<file path="config.mk">
export PLATFORM = ihp-sg13g2
export DESIGN_NAME = branch_target_unit_flat
export DESIGN_NICKNAME = d
export VERILOG_FILES = /design/src/rtl/branch_target_unit_if.sv /design/src/rtl/branch_target_unit.sv /design/src/flat_wrapper.sv
export SDC_FILE = /design/constraint.sdc
export NUM_CORES = 1
export LEC_CHECK = 0
export BUFFER_PORTS_ARGS = -buffer_cell sg13g2_buf_2
export CAP_MARGIN = 40
export CORE_MARGIN = 20
export CORE_UTILIZATION = 57
export CTS_CLUSTER_DIAMETER = 100
export DETAILED_ROUTE_END_ITERATION = 8
export PLACE_DENSITY = 0.83
export SLEW_MARGIN = 25
export SYNTH_ARGS = -nofsm -noshare
export SYNTH_HDL_FRONTEND = slang
export SYNTH_SLANG_ARGS = --single-unit
</file>
<file path="constraint.sdc">
create_clock -name clk -period 2.7 [get_ports clk]
set_input_delay 0 -clock clk [delete_from_list [all_inputs] [get_ports clk]]
set_output_delay 0 -clock clk [all_outputs]
set_load 0.005 [all_outputs]
</file>
<file path="src/rtl/branch_target_unit_if.sv">
// Request/result handshake bundle for the branch target unit.
// The producer side (decode/nPC logic) uses master, the unit itself uses slave.
interface branch_target_unit_if #(
    parameter int ADDR_W = 32,
    parameter int CNT_W  = 16
);
    logic              in_flush;
    logic              in_valid;
    logic              in_ready;
    logic [ADDR_W-1:0] in_pc;
    logic [29:0]       in_disp;
    logic [1:0]        in_mode;
    logic              out_valid;
    logic              out_ready;
    logic [ADDR_W-1:0] out_target;
    logic              out_wrap;
    logic              out_misalign;
    logic [CNT_W-1:0]  out_count;

    modport master (
        output in_flush, in_valid, in_pc, in_disp, in_mode, out_ready,
        input  in_ready, out_valid, out_target, out_wrap, out_misalign, out_count
    );

    modport slave (
        input  in_flush, in_valid, in_pc, in_disp, in_mode, out_ready,
        output in_ready, out_valid, out_target, out_wrap, out_misalign, out_count
    );
endinterface

</file>
<file path="src/rtl/branch_target_unit.sv">
// Two-stage elastic SPARC branch/call target generator: PC + (sign-extended
// displacement << 2), with wrap/misalign flags and a saturating transfer counter.
module branch_target_unit #(
    parameter int ADDR_W = 32,
    parameter int CNT_W  = 16
) (
    input logic                 clk,
    input logic                 reset,
    branch_target_unit_if.slave bus
);
    localparam int EXT_W = ADDR_W - 2;

    function automatic logic signed [ADDR_W-1:0] make_offset(input logic [29:0] disp,
                                                              input logic [1:0]  mode);
        logic signed [EXT_W-1:0] ext;
        case (mode)
            2'b00:   ext = EXT_W'(signed'(disp[21:0]));
            2'b01:   ext = EXT_W'(signed'(disp[29:0]));
            2'b10:   ext = EXT_W'(signed'(disp[18:0]));
            default: ext = EXT_W'(signed'({disp[21:20], disp[13:0]}));
        endcase
        return {ext, 2'b00};
    endfunction

    function automatic logic [CNT_W-1:0] sat_inc(input logic [CNT_W-1:0] cnt);
        return (&cnt) ? cnt : cnt + 1'b1;
    endfunction

    // A negative offset always produces a carry unless it crosses below zero,
    // so the exact result escapes the address space when carry and sign disagree.
    function automatic logic wrap_flag(input logic carry, input logic sign);
        return carry ^ sign;
    endfunction

    logic                     vld_p1;
    logic [ADDR_W-1:0]        pc_p1;
    logic signed [ADDR_W-1:0] off_p1;
    logic                     mis_p1;
    logic                     vld_p2;
    logic [ADDR_W-1:0]        target_p2;
    logic                     wrap_p2;
    logic                     mis_p2;
    logic [CNT_W-1:0]         xfer_cnt;

    logic              s2_load;
    logic              s1_load;
    logic              in_take;
    logic              out_take;
    logic [ADDR_W:0]   sum_p1;

    assign s2_load      = !vld_p2 || bus.out_ready;
    assign s1_load      = !vld_p1 || s2_load;
    assign bus.in_ready = !bus.in_flush && s1_load;
    assign in_take      = bus.in_valid && bus.in_ready;
    assign out_take     = vld_p2 && bus.out_ready;
    assign sum_p1       = {1'b0, pc_p1} + {1'b0, off_p1};

    always_ff @(posedge clk or posedge reset) begin
        if (reset) begin
            vld_p1   <= 1'b0;
            vld_p2   <= 1'b0;
            xfer_cnt <= '0;
        end else begin
            if (out_take)
                xfer_cnt <= sat_inc(xfer_cnt);
            if (bus.in_flush) begin
                vld_p1 <= 1'b0;
                vld_p2 <= 1'b0;
            end else begin
                if (s2_load)
                    vld_p2 <= vld_p1;
                if (s1_load)
                    vld_p1 <= in_take;
            end
        end
    end

    always_ff @(posedge clk or posedge reset) begin
        if (reset) begin
            pc_p1     <= '0;
            off_p1    <= '0;
            mis_p1    <= 1'b0;
            target_p2 <= '0;
            wrap_p2   <= 1'b0;
            mis_p2    <= 1'b0;
        end else begin
            // Stage 1: capture PC, decoded offset and alignment
            if (in_take) begin
                pc_p1  <= bus.in_pc;
                off_p1 <= make_offset(bus.in_disp, bus.in_mode);
                mis_p1 <= |bus.in_pc[1:0];
            end
            // Stage 2: add and flag; holds while the consumer stalls
            if (s2_load && vld_p1 && !bus.in_flush) begin
                target_p2 <= sum_p1[ADDR_W-1:0];
                wrap_p2   <= wrap_flag(sum_p1[ADDR_W], off_p1[ADDR_W-1]);
                mis_p2    <= mis_p1;
            end
        end
    end

    assign bus.out_valid    = vld_p2;
    assign bus.out_target   = target_p2;
    assign bus.out_wrap     = wrap_p2;
    assign bus.out_misalign = mis_p2;
    assign bus.out_count    = xfer_cnt;
endmodule

</file>
<file path="src/flat_wrapper.sv">
// flat-port wrapper written by rule: the top's interface ports become plain ports
module branch_target_unit_flat 
#(
    parameter int ADDR_W = 32,
    parameter int CNT_W  = 16
)
  (clk, reset, bus_in_flush, bus_in_valid, bus_in_pc, bus_in_disp, bus_in_mode, bus_out_ready, bus_in_ready, bus_out_valid, bus_out_target, bus_out_wrap, bus_out_misalign, bus_out_count);
  branch_target_unit_if #(.ADDR_W(ADDR_W), .CNT_W(CNT_W)) bus_i ();
  input logic clk;
  input logic reset;
  input wire logic [$bits(bus_i.in_flush)-1:0] bus_in_flush;
  input wire logic [$bits(bus_i.in_valid)-1:0] bus_in_valid;
  input wire logic [$bits(bus_i.in_pc)-1:0] bus_in_pc;
  input wire logic [$bits(bus_i.in_disp)-1:0] bus_in_disp;
  input wire logic [$bits(bus_i.in_mode)-1:0] bus_in_mode;
  input wire logic [$bits(bus_i.out_ready)-1:0] bus_out_ready;
  output wire logic [$bits(bus_i.in_ready)-1:0] bus_in_ready;
  output wire logic [$bits(bus_i.out_valid)-1:0] bus_out_valid;
  output wire logic [$bits(bus_i.out_target)-1:0] bus_out_target;
  output wire logic [$bits(bus_i.out_wrap)-1:0] bus_out_wrap;
  output wire logic [$bits(bus_i.out_misalign)-1:0] bus_out_misalign;
  output wire logic [$bits(bus_i.out_count)-1:0] bus_out_count;
  assign bus_i.in_flush = bus_in_flush;
  assign bus_i.in_valid = bus_in_valid;
  assign bus_i.in_pc = bus_in_pc;
  assign bus_i.in_disp = bus_in_disp;
  assign bus_i.in_mode = bus_in_mode;
  assign bus_i.out_ready = bus_out_ready;
  assign bus_in_ready = bus_i.in_ready;
  assign bus_out_valid = bus_i.out_valid;
  assign bus_out_target = bus_i.out_target;
  assign bus_out_wrap = bus_i.out_wrap;
  assign bus_out_misalign = bus_i.out_misalign;
  assign bus_out_count = bus_i.out_count;
  branch_target_unit #(.ADDR_W(ADDR_W), .CNT_W(CNT_W)) u_core (.clk(clk), .reset(reset), .bus(bus_i));
endmodule
</file>
==> results.sh, run 1 <==
export IMPL_status="finished, violations left"
export IMPL_failed_checks="fanout limit"
export IMPL_clkPwrFrac_pct=36.8
export IMPL_clock_sinks=115
export IMPL_worstPathRequired_ns=2.94
export IMPL_pwr_share_comb_pct=17.7
export IMPL_synth_top_area_share_pct=50.3
export IMPL_fin_nets=963
export IMPL_min_period_ns=2.34
export IMPL_worst_slew_pin_transition_ns=0.656
export IMPL_power_density_nw_per_um2=444
export IMPL_grt_max_degree=17
export IMPL_hold_buffers=74
export IMPL_n_antenna_cell=0
export IMPL_setup_viol_count_final=0
export IMPL_peakVddDrop_mv=7.13
export IMPL_grt_pass1_vias=5556
export IMPL_setup_tns_final_ns=0
export IMPL_syn_area_um2=11200
export IMPL_clockBufferDepth=3
export IMPL_ys_types=28
export IMPL_drv_cap=0
export IMPL_tap_cells=0
export IMPL_ys_ff_latch=115
export IMPL_fmax_mhz=427
export IMPL_critical_path_most_common_cell="a221oi_1"
export IMPL_numCtsBuffers=49
export IMPL_wirelength_mm=24.8
export IMPL_wl_per_cell_um=27.4
export IMPL_firstDrtPassIters=4
export IMPL_die_h_um=180
export IMPL_syn_instance_count=656
export IMPL_grt_pass1_wl_mm=38.6
export IMPL_path_buf_inv=0
export IMPL_initialDrtViolationCount=423
export IMPL_cts_tree="done"
export IMPL_swShare_pct=22.6
export IMPL_drv_fanout=1
export IMPL_viasPerCell=6.13
export IMPL_synth_top_cell_by_area="dfrbpq_1"
export IMPL_area_delta_synth_final_pct=34.1
export IMPL_synthTopCellsByArea="dfrbpq_1 50%, mux2_1 9.1%, xnor2_1 5.7%"
export IMPL_portBuffers=120
export IMPL_overflow=0
export IMPL_slew_violations=0
export IMPL_ios=121
export IMPL_holdCritPathClass="primary input to async pin"
export IMPL_r2r_setup_slack_ns=0.36
export IMPL_crit_chain="a22oi_1, nor2_2, a221oi_1, a221oi_1, a221oi_1, o21ai_1, a221oi_1, nor3_1, or3_1, a221oi_1, o21ai_1"
export IMPL_cp_top_family="compound AO/OA/AOI/OAI gates"
export IMPL_dieArea_um2=32500
export IMPL_rsz0062_at_grt="no"
export IMPL_p_leak_nw=400
export IMPL_critPathMaxStageDelay_ns=0.35
export IMPL_cts_repair_resized=0
export IMPL_cp_data_arrival_time_ns=2.58
export IMPL_clk_pin_slew_ns=0.02
export IMPL_coreArea_um2=19000
export IMPL_worst_slack_ns=0.359
export IMPL_rows=36
export IMPL_cp_start_kind="flip-flop"
export IMPL_path_max_fanout=4
export IMPL_ys_warn_count=1
export IMPL_layout_drive_gt1_share_pct=19.2
export IMPL_crit_path_top_delay_cell="a221oi_1"
export IMPL_fin_crit_sh_pct=86.7
export IMPL_synth_nets=725
export IMPL_worstSetupStartpoint="u_core.off_p1[2]"
export IMPL_antenna_found_initial=0
export IMPL_seq_power_share_pct=45.5
export IMPL_slew_headroom_pct=73.8
export IMPL_timing_hold_violations_final=0
export IMPL_fp_dieW_um=180
export IMPL_grt_use_total_pct=10.2
export IMPL_drc_errors=0
export IMPL_power_switching_mw=1.51
export IMPL_ys_seq_area_share_pct=50.3
export IMPL_num_vias=5547
export IMPL_p_int_mw=5.16
export IMPL_cp_end_kind="flip-flop"
export IMPL_avgSynthCellArea_um2=17.1
export IMPL_cts_root_buf="buf_8"
export IMPL_clock_skew_ns=0.0124
export IMPL_h_tree_depth=5
export IMPL_dp_slack_ns=0.371
export IMPL_ant_nets=0
export IMPL_cts_setup_buffers=0
export IMPL_place_congestion=0.551
export IMPL_r2r_start="u_core.off_p1[2]"
export IMPL_clock_latency_ns=0.37
export IMPL_start_util_pct=58.9
export IMPL_path_class="flip-flop to flip-flop"
export IMPL_hpwlAfterDp_mm=17.1
-- cells in the mapped netlist --
master and number:
buf_2 5, or3_1 3, a221oi_1 11, a21oi_1 31
mux2_1 56, nand4_1 7, nor4_1 2, or4_1 2
nor2_1 41, nor2b_1 7, xor2_1 27, nor2b_2 1
inv_1 31, dfrbpq_1 115, nand2_1 86, and2_1 11
buf_1 41, xnor2_1 44, a21o_1 8, and3_1 4
nand2b_1 6, nor3_1 14, nand3_1 12, a22oi_1 17
nor2_2 1, or2_1 7, and4_1 1, o21ai_1 65
-- layer usage --
metal	vias up	wire length, µm	GRT usage (%)
Metal1	2808	-	-
Metal2	2589	14400	28.7
Metal3	150	9550	13.9
Metal4	0	793	0.123
Metal5	-	0	0
-- path summary, 6_finish.rpt --
path	endpoint	cells past startpoint
min in group clk	u_core.off_p1[23]	4
min	u_core.bus.out_misalign	2
max reg2reg	u_core.bus.out_target[27]	11
max in group asynchronous	u_core.bus.out_count[6]	6
max	u_core.bus.out_target[27]	11
min reg2reg	u_core.bus.out_target[29]	2
-- power groups by stage --
| stage | logic, mW | registers (mW) | clock network [mW] |
|---|---|---|---|
| floorplan | 0.747 | 2.96 | 0 |
| global placement | 1.05 | 3.02 | 0 |
| global route | 1.29 | 3.07 | 2.57 |
| CTS | 1.17 | 3.03 | 2.46 |
| detailed placement | 1.08 | 3.04 | 0 |
| finish | 1.18 | 3.03 | 2.46 |
-- layout by cell type, fill, tap and decap left out, drive strengths merged --
| master | count |
|---|---|
| xor2 | 27 |
| a21oi | 31 |
| buf | 208 |
| inv | 44 |
| mux2 | 56 |
| or3 | 3 |
| and3 | 4 |
| nand2 | 86 |
| nand3 | 12 |
| nor4 | 2 |
| dfrbpq | 115 |
| dlygate4sd3 | 74 |
| nand2b | 6 |
| o21ai | 65 |
| and2 | 11 |
| nor2 | 42 |
| xnor2 | 44 |
| or2 | 7 |
| nor2b | 8 |
| a22oi | 17 |
| a21o | 8 |
| a221oi | 11 |
| and4 | 1 |
| nand4 | 7 |
| nor3 | 14 |
| or4 | 2 |
-- layout make-up --
cell class	count	area (µm²)
Clock buffer	49	1500
Clock inverter	13	70.8
Fill cell	692	3990
Inverter	31	169
Multi-Input combinational cell	464	5060
Sequential cell	115	5630
Timing Repair Buffer	233	2590
-- sequential cells by signal, summed over array words and instances, names as in the netlist, 16 cells and up --
name and count:
u_core.bus.out_count 16, u_core.bus.out_target 32, u_core.off_p1 30, u_core.pc_p1 32
-- cell families (layout without fill, tap and decap cells) --
family / after synthesis / count (layout) / share of synthesized area, %
DFF: 115 / 115 / 50.3
and+or+nand+nor: 205 / 205 / 15.1
muxes: 56 / 56 / 9.07
xor gates and xnor gates: 71 / 71 / 9.20
buffers and inverters: 77 / 326 / 4.57
AOI/OAI and AO/OA: 132 / 132 / 11.8
-- stage by stage --
step	power (mW)	utilization (%)	hold WS, ns	cells	area (µm²)
finish	6.67	79.0	0.0216	905	15000
global route	6.93	79.0	0.0181	905	15000
CTS	6.66	79.0	0.0160	905	15000
detailed placement	4.12	64.4	0.148	769	12200
global placement	4.07	64.4	0.139	769	12200
floorplan	3.71	-	0.0308	656	11200
(Power assumes the default switching activity.)
==> inputs of run 2 (changes only) <==
--- a/config.mk
+++ b/config.mk
@@ -7,11 +7,14 @@
 export LEC_CHECK = 0
 export BUFFER_PORTS_ARGS = -buffer_cell sg13g2_buf_2
 export CAP_MARGIN = 40
+export CELL_PAD_IN_SITES_DETAIL_PLACEMENT = 1
+export CELL_PAD_IN_SITES_GLOBAL_PLACEMENT = 1
 export CORE_MARGIN = 20
-export CORE_UTILIZATION = 57
+export CORE_UTILIZATION = 31
 export CTS_CLUSTER_DIAMETER = 100
 export DETAILED_ROUTE_END_ITERATION = 8
-export PLACE_DENSITY = 0.83
+export PLACE_DENSITY_LB_ADDON = 0.1
+export SKIP_CTS_REPAIR_TIMING = 1
 export SLEW_MARGIN = 25
 export SYNTH_ARGS = -nofsm -noshare
 export SYNTH_HDL_FRONTEND = slang
==> results.sh, run 2 (synthesized netlist as in run 1, its figures left out) <==
export IMPL_hpwlAfterDp_mm=19.6
export IMPL_swShare_pct=22.4
export IMPL_coreArea_um2=35100
export IMPL_fmax_mhz=425
export IMPL_initialDrtViolationCount=130
export IMPL_wirelength_mm=25.5
export IMPL_slew_violations=0
export IMPL_clock_sinks=115
export IMPL_p_int_mw=5.16
export IMPL_fp_dieW_um=230
export IMPL_grt_use_total_pct=6.35
export IMPL_tap_cells=0
export IMPL_h_tree_depth=5
export IMPL_rows=49
export IMPL_clk_pin_slew_ns=0.02
export IMPL_antenna_found_initial=0
export IMPL_fin_crit_sh_pct=87.1
export IMPL_wl_per_cell_um=28.2
export IMPL_min_period_ns=2.35
export IMPL_holdPathStages=4
export IMPL_peakVddDrop_mv=7.50
export IMPL_area_delta_synth_final_pct=33.7
export IMPL_num_vias=5225
export IMPL_rsz0062_at_grt="no"
export IMPL_place_congestion=0.508
export IMPL_viasPerCell=5.77
export IMPL_firstDrtPassIters=4
export IMPL_grt_max_degree=17
export IMPL_drv_cap=0
export IMPL_layout_drive_gt1_share_pct=19.1
export IMPL_grt_pass1_vias=5582
export IMPL_cp_end_kind="flip-flop"
export IMPL_worstPathRequired_ns=2.94
export IMPL_seq_power_share_pct=45.5
export IMPL_hold_worst_slack_ns=0.00141
export IMPL_drv_fanout=1
export IMPL_fin_nets=963
export IMPL_n_antenna_cell=0
export IMPL_timing_hold_violations_final=0
export IMPL_dieArea_um2=52900
export IMPL_power_density_nw_per_um2=444
export IMPL_p_leak_nw=1310
export IMPL_die_h_um=230
export IMPL_status="finished, violations left"
export IMPL_path_max_fanout=4
export IMPL_setup_tns_final_ns=0
export IMPL_grt_pass1_wl_mm=38.2
export IMPL_clockBufferDepth=3
export IMPL_cp_data_arrival_time_ns=2.60
export IMPL_pwr_share_comb_pct=17.4
export IMPL_start_util_pct=31.9
export IMPL_final_cell_mix="122 x buf_2, 115 x dfrbpq_1, 86 x nand2_1"
export IMPL_power_switching_mw=1.49
export IMPL_failed_checks="fanout limit"
export IMPL_ios=121
export IMPL_ant_nets=0
export IMPL_holdCritPathClass="primary input to flip-flop"
export IMPL_layout_cells_non_filler=905
export IMPL_cts_root_buf="buf_8"
export IMPL_clock_latency_ns=0.37
export IMPL_drc_errors=0
export IMPL_cts_tree="done"
export IMPL_fillers=2365
export IMPL_worst_slew_pin_transition_ns=0.613
export IMPL_dp_cells=773
export IMPL_reg2reg_depth=11
export IMPL_path_class="flip-flop to flip-flop"
export IMPL_numCtsBuffers=49
export IMPL_cp_start_kind="flip-flop"
export IMPL_setup_viol_count_final=0
export IMPL_portBuffers=120
export IMPL_overflow=0
export IMPL_slew_headroom_pct=75.5
export IMPL_clkPwrFrac_pct=37.1
export IMPL_clock_skew_ns=0.00469
export IMPL_mostFrequentLayoutCell="buf_2"
==> run 2: routing by layer <==
layer,track usage (%),wire length [µm],vias up
Metal3,10.8,11600,15
Metal1,-,-,2802
Metal5,0,0,-
Metal4,0,36,0
Metal2,14.9,13800,2408
==> run 2: worst paths after layout <==
path	start	endpoint	slack [ns]
max in group asynchronous	reset	u_core.pc_p1[31]	1.94
min in group asynchronous	reset	u_core.bus.out_target[6]	0.02
hold / removal	bus_in_mode[0]	u_core.off_p1[17]	0.001
hold reg to reg	u_core.bus.out_target[22]	u_core.bus.out_target[22]	0.28
setup / recovery	u_core.pc_p1[5]	u_core.bus.out_target[27]	0.35
setup reg to reg	u_core.pc_p1[5]	u_core.bus.out_target[27]	0.35
==> run 2: final cells by class <==
type	count	area, µm²	area share (%)
Sequential cell	115	5630	37.6
Clock buffer	49	1500	10.0
Timing Repair Buffer	233	2550	17.0
Multi-Input combinational cell	464	5060	33.8
Inverter	31	169	1.13
Clock inverter	13	70.8	0.472
==> run 2: power by group through the flow <==
stage,sequential [mW],combinational [mW],clock (mW)
6_report,3.03,1.16,2.47
5_1_grt,3.08,1.30,2.60
4_1_cts,3.04,1.12,2.50
3_5_place_dp,3.05,1.12,0
3_3_place_gp,3.04,1.11,0
2_1_floorplan,2.96,0.747,0
==> run 2: worst max-delay path, cell delays in order (launching register included) <==
cell,delay (ns)
dfrbpq_1,0.21
nor2_1,0.13
o21ai_1,0.10
a221oi_1,0.24
a221oi_1,0.23
a221oi_1,0.34
o21ai_1,0.16
a221oi_1,0.32
nor3_1,0.11
or3_1,0.18
a221oi_1,0.15
o21ai_1,0.07
==> run 2: metrics by stage <==
step	power [mW]	cell area [µm²]	setup slack, ns	util, %
after floorplan	3.71	11200	0.520	-
after global placement	4.15	12300	0.386	34.9
after detailed placement	4.17	12300	0.318	34.9
after CTS	6.67	13800	0.303	39.4
after global routing	6.98	15000	0.129	42.7
final	6.66	15000	0.347	42.7
==> inputs of run 3 (changes only) <==
--- a/config.mk
+++ b/config.mk
@@ -7,13 +7,10 @@
 export LEC_CHECK = 0
 export BUFFER_PORTS_ARGS = -buffer_cell sg13g2_buf_2
 export CAP_MARGIN = 40
-export CELL_PAD_IN_SITES_DETAIL_PLACEMENT = 1
-export CELL_PAD_IN_SITES_GLOBAL_PLACEMENT = 1
 export CORE_MARGIN = 20
 export CORE_UTILIZATION = 31
 export CTS_CLUSTER_DIAMETER = 100
 export DETAILED_ROUTE_END_ITERATION = 8
-export PLACE_DENSITY_LB_ADDON = 0.1
 export SKIP_CTS_REPAIR_TIMING = 1
 export SLEW_MARGIN = 25
 export SYNTH_ARGS = -nofsm -noshare
==> results.sh, run 3 (synthesized netlist as in run 1, its figures left out) <==
export IMPL_clock_skew_ns=0.00497
export IMPL_fin_crit_sh_pct=87.0
export IMPL_fp_dieW_um=230
export IMPL_worstSetupStartpoint="u_core.off_p1[3]"
export IMPL_clock_latency_ns=0.36
export IMPL_path_max_fanout=4
export IMPL_tap_cells=0
export IMPL_cts_tree="done"
export IMPL_place_congestion=0.523
export IMPL_clockBufferDepth=3
export IMPL_n_antenna_cell=0
export IMPL_antenna_found_initial=0
export IMPL_failed_checks="hold timing, fanout limit"
export IMPL_start_util_pct=31.9
export IMPL_grt_pass1_vias=5204
export IMPL_reg2reg_depth=11
export IMPL_cp_end_kind="flip-flop"
export IMPL_h_tree_depth=5
export IMPL_layout_drive_gt1_share_pct=18.9
export IMPL_viasPerCell=5.64
export IMPL_drc_errors=0
export IMPL_peakVddDrop_mv=9.18
export IMPL_setup_tns_final_ns=0
export IMPL_initialDrtViolationCount=219
export IMPL_fillers=2110
export IMPL_worstPathRequired_ns=2.94
export IMPL_r2r_start="u_core.off_p1[3]"
export IMPL_setup_viol_count_final=0
export IMPL_power_density_nw_per_um2=443
export IMPL_grt_pass1_wl_mm=34.9
export IMPL_grt_use_total_pct=5.85
export IMPL_placed_cell_area_um2=12300
export IMPL_portBuffers=120
export IMPL_total_power_mw=6.63
export IMPL_worst_slew_pin_transition_ns=0.628
export IMPL_final_cell_mix="120 x buf_2, 115 x dfrbpq_1, 86 x nand2_1"
export IMPL_holdCritPathClass="primary input to flip-flop"
export IMPL_clk_pin_slew_ns=0.03
export IMPL_mostFrequentLayoutCell="buf_2"
export IMPL_fin_nets=963
export IMPL_crit_end="u_core.bus.out_target[27]"
export IMPL_dieArea_um2=52900
export IMPL_p_leak_nw=1370
export IMPL_clock_sinks=115
export IMPL_area_delta_synth_final_pct=33.8
export IMPL_firstDrtPassIters=4
export IMPL_cp_start_kind="flip-flop"
export IMPL_die_h_um=230
export IMPL_ant_nets=0
export IMPL_numCtsBuffers=49
export IMPL_hold_worst_slack_ns=-0.00103
export IMPL_wl_per_cell_um=26.4
export IMPL_reg2reg_to="u_core.bus.out_target[27]"
export IMPL_overflow=0
export IMPL_min_period_ns=2.35
export IMPL_num_vias=5108
export IMPL_path_class="flip-flop to flip-flop"
export IMPL_grt_max_degree=17
export IMPL_rsz0062_at_grt="no"
export IMPL_wirelength_mm=23.9
export IMPL_slew_headroom_pct=75.0
export IMPL_fmax_mhz=426
export IMPL_cp_data_arrival_time_ns=2.59
export IMPL_drv_fanout=1
export IMPL_r2r_setup_slack_ns=0.35
export IMPL_slew_violations=0
export IMPL_cts_root_buf="buf_8"
export IMPL_drv_cap=0
export IMPL_rows=49
export IMPL_ios=121
export IMPL_coreArea_um2=35100
export IMPL_hpwlAfterDp_mm=17.9
export IMPL_fin_area_um2=15000
export IMPL_status="finished, violations left"
export IMPL_timing_hold_violations_final=2
## run 3: worst max-delay path, cell delays in order (launching register included)
cell      delay (ns)
dfrbpq_1        0.20
a22oi_1         0.16
nor2_2          0.08
a221oi_1        0.22
a221oi_1        0.22
a221oi_1        0.38
o21ai_1         0.17
a221oi_1        0.30
nor3_1          0.10
or3_1           0.17
a221oi_1        0.16
o21ai_1         0.07
## run 3: layout make-up
class	count	area [µm²]	area share, %
clock buffer	49	1500	10.0
inverter	31	169	1.13
timing repair buffer	233	2550	17.0
clock inverter	13	70.8	0.472
sequential	115	5630	37.6
multi-input combinational	464	5060	33.7
## run 3: report_power, final
| part | switching, mW | internal, mW | total (mW) |
|---|---|---|---|
| sequential | 0.223 | 2.80 | 3.02 |
| clock | 0.697 | 1.77 | 2.47 |
| combinational | 0.551 | 0.594 | 1.15 |
## run 3: through the flow
step	std cells	setup slack, ns	util, %
detailed placement	772	0.397	34.9
CTS	834	0.345	39.4
finish	905	0.350	42.7
global placement	772	0.459	34.9
global route	905	0.0794	42.7
floorplan	656	0.520	-
## run 3: worst min-delay path by stage
stage | from | endpoint | slack, ns | cells past startpoint
after floorplan | bus_in_flush | bus_in_ready | 0.03 | 1
after global placement | bus_in_flush | u_core.bus.out_valid | 0.14 | 2
after detailed placement | bus_in_flush | u_core.bus.out_valid | 0.14 | 2
after CTS | bus_in_flush | u_core.bus.out_valid | -0.25 | 2
after global routing | bus_in_mode[0] | u_core.off_p1[18] | 0.01 | 4
final | bus_in_mode[0] | u_core.off_p1[19] | -0.001 | 4
## run 3: per-layer routing
layer	vias to the layer above	wire (µm)	track usage, %	part of all wire, %
Metal1	2798	-	-	-
Metal2	2278	12700	13.9	53
Metal3	32	10900	9.87	46
Metal4	0	245	0	1.0
Metal5	-	0	0	0
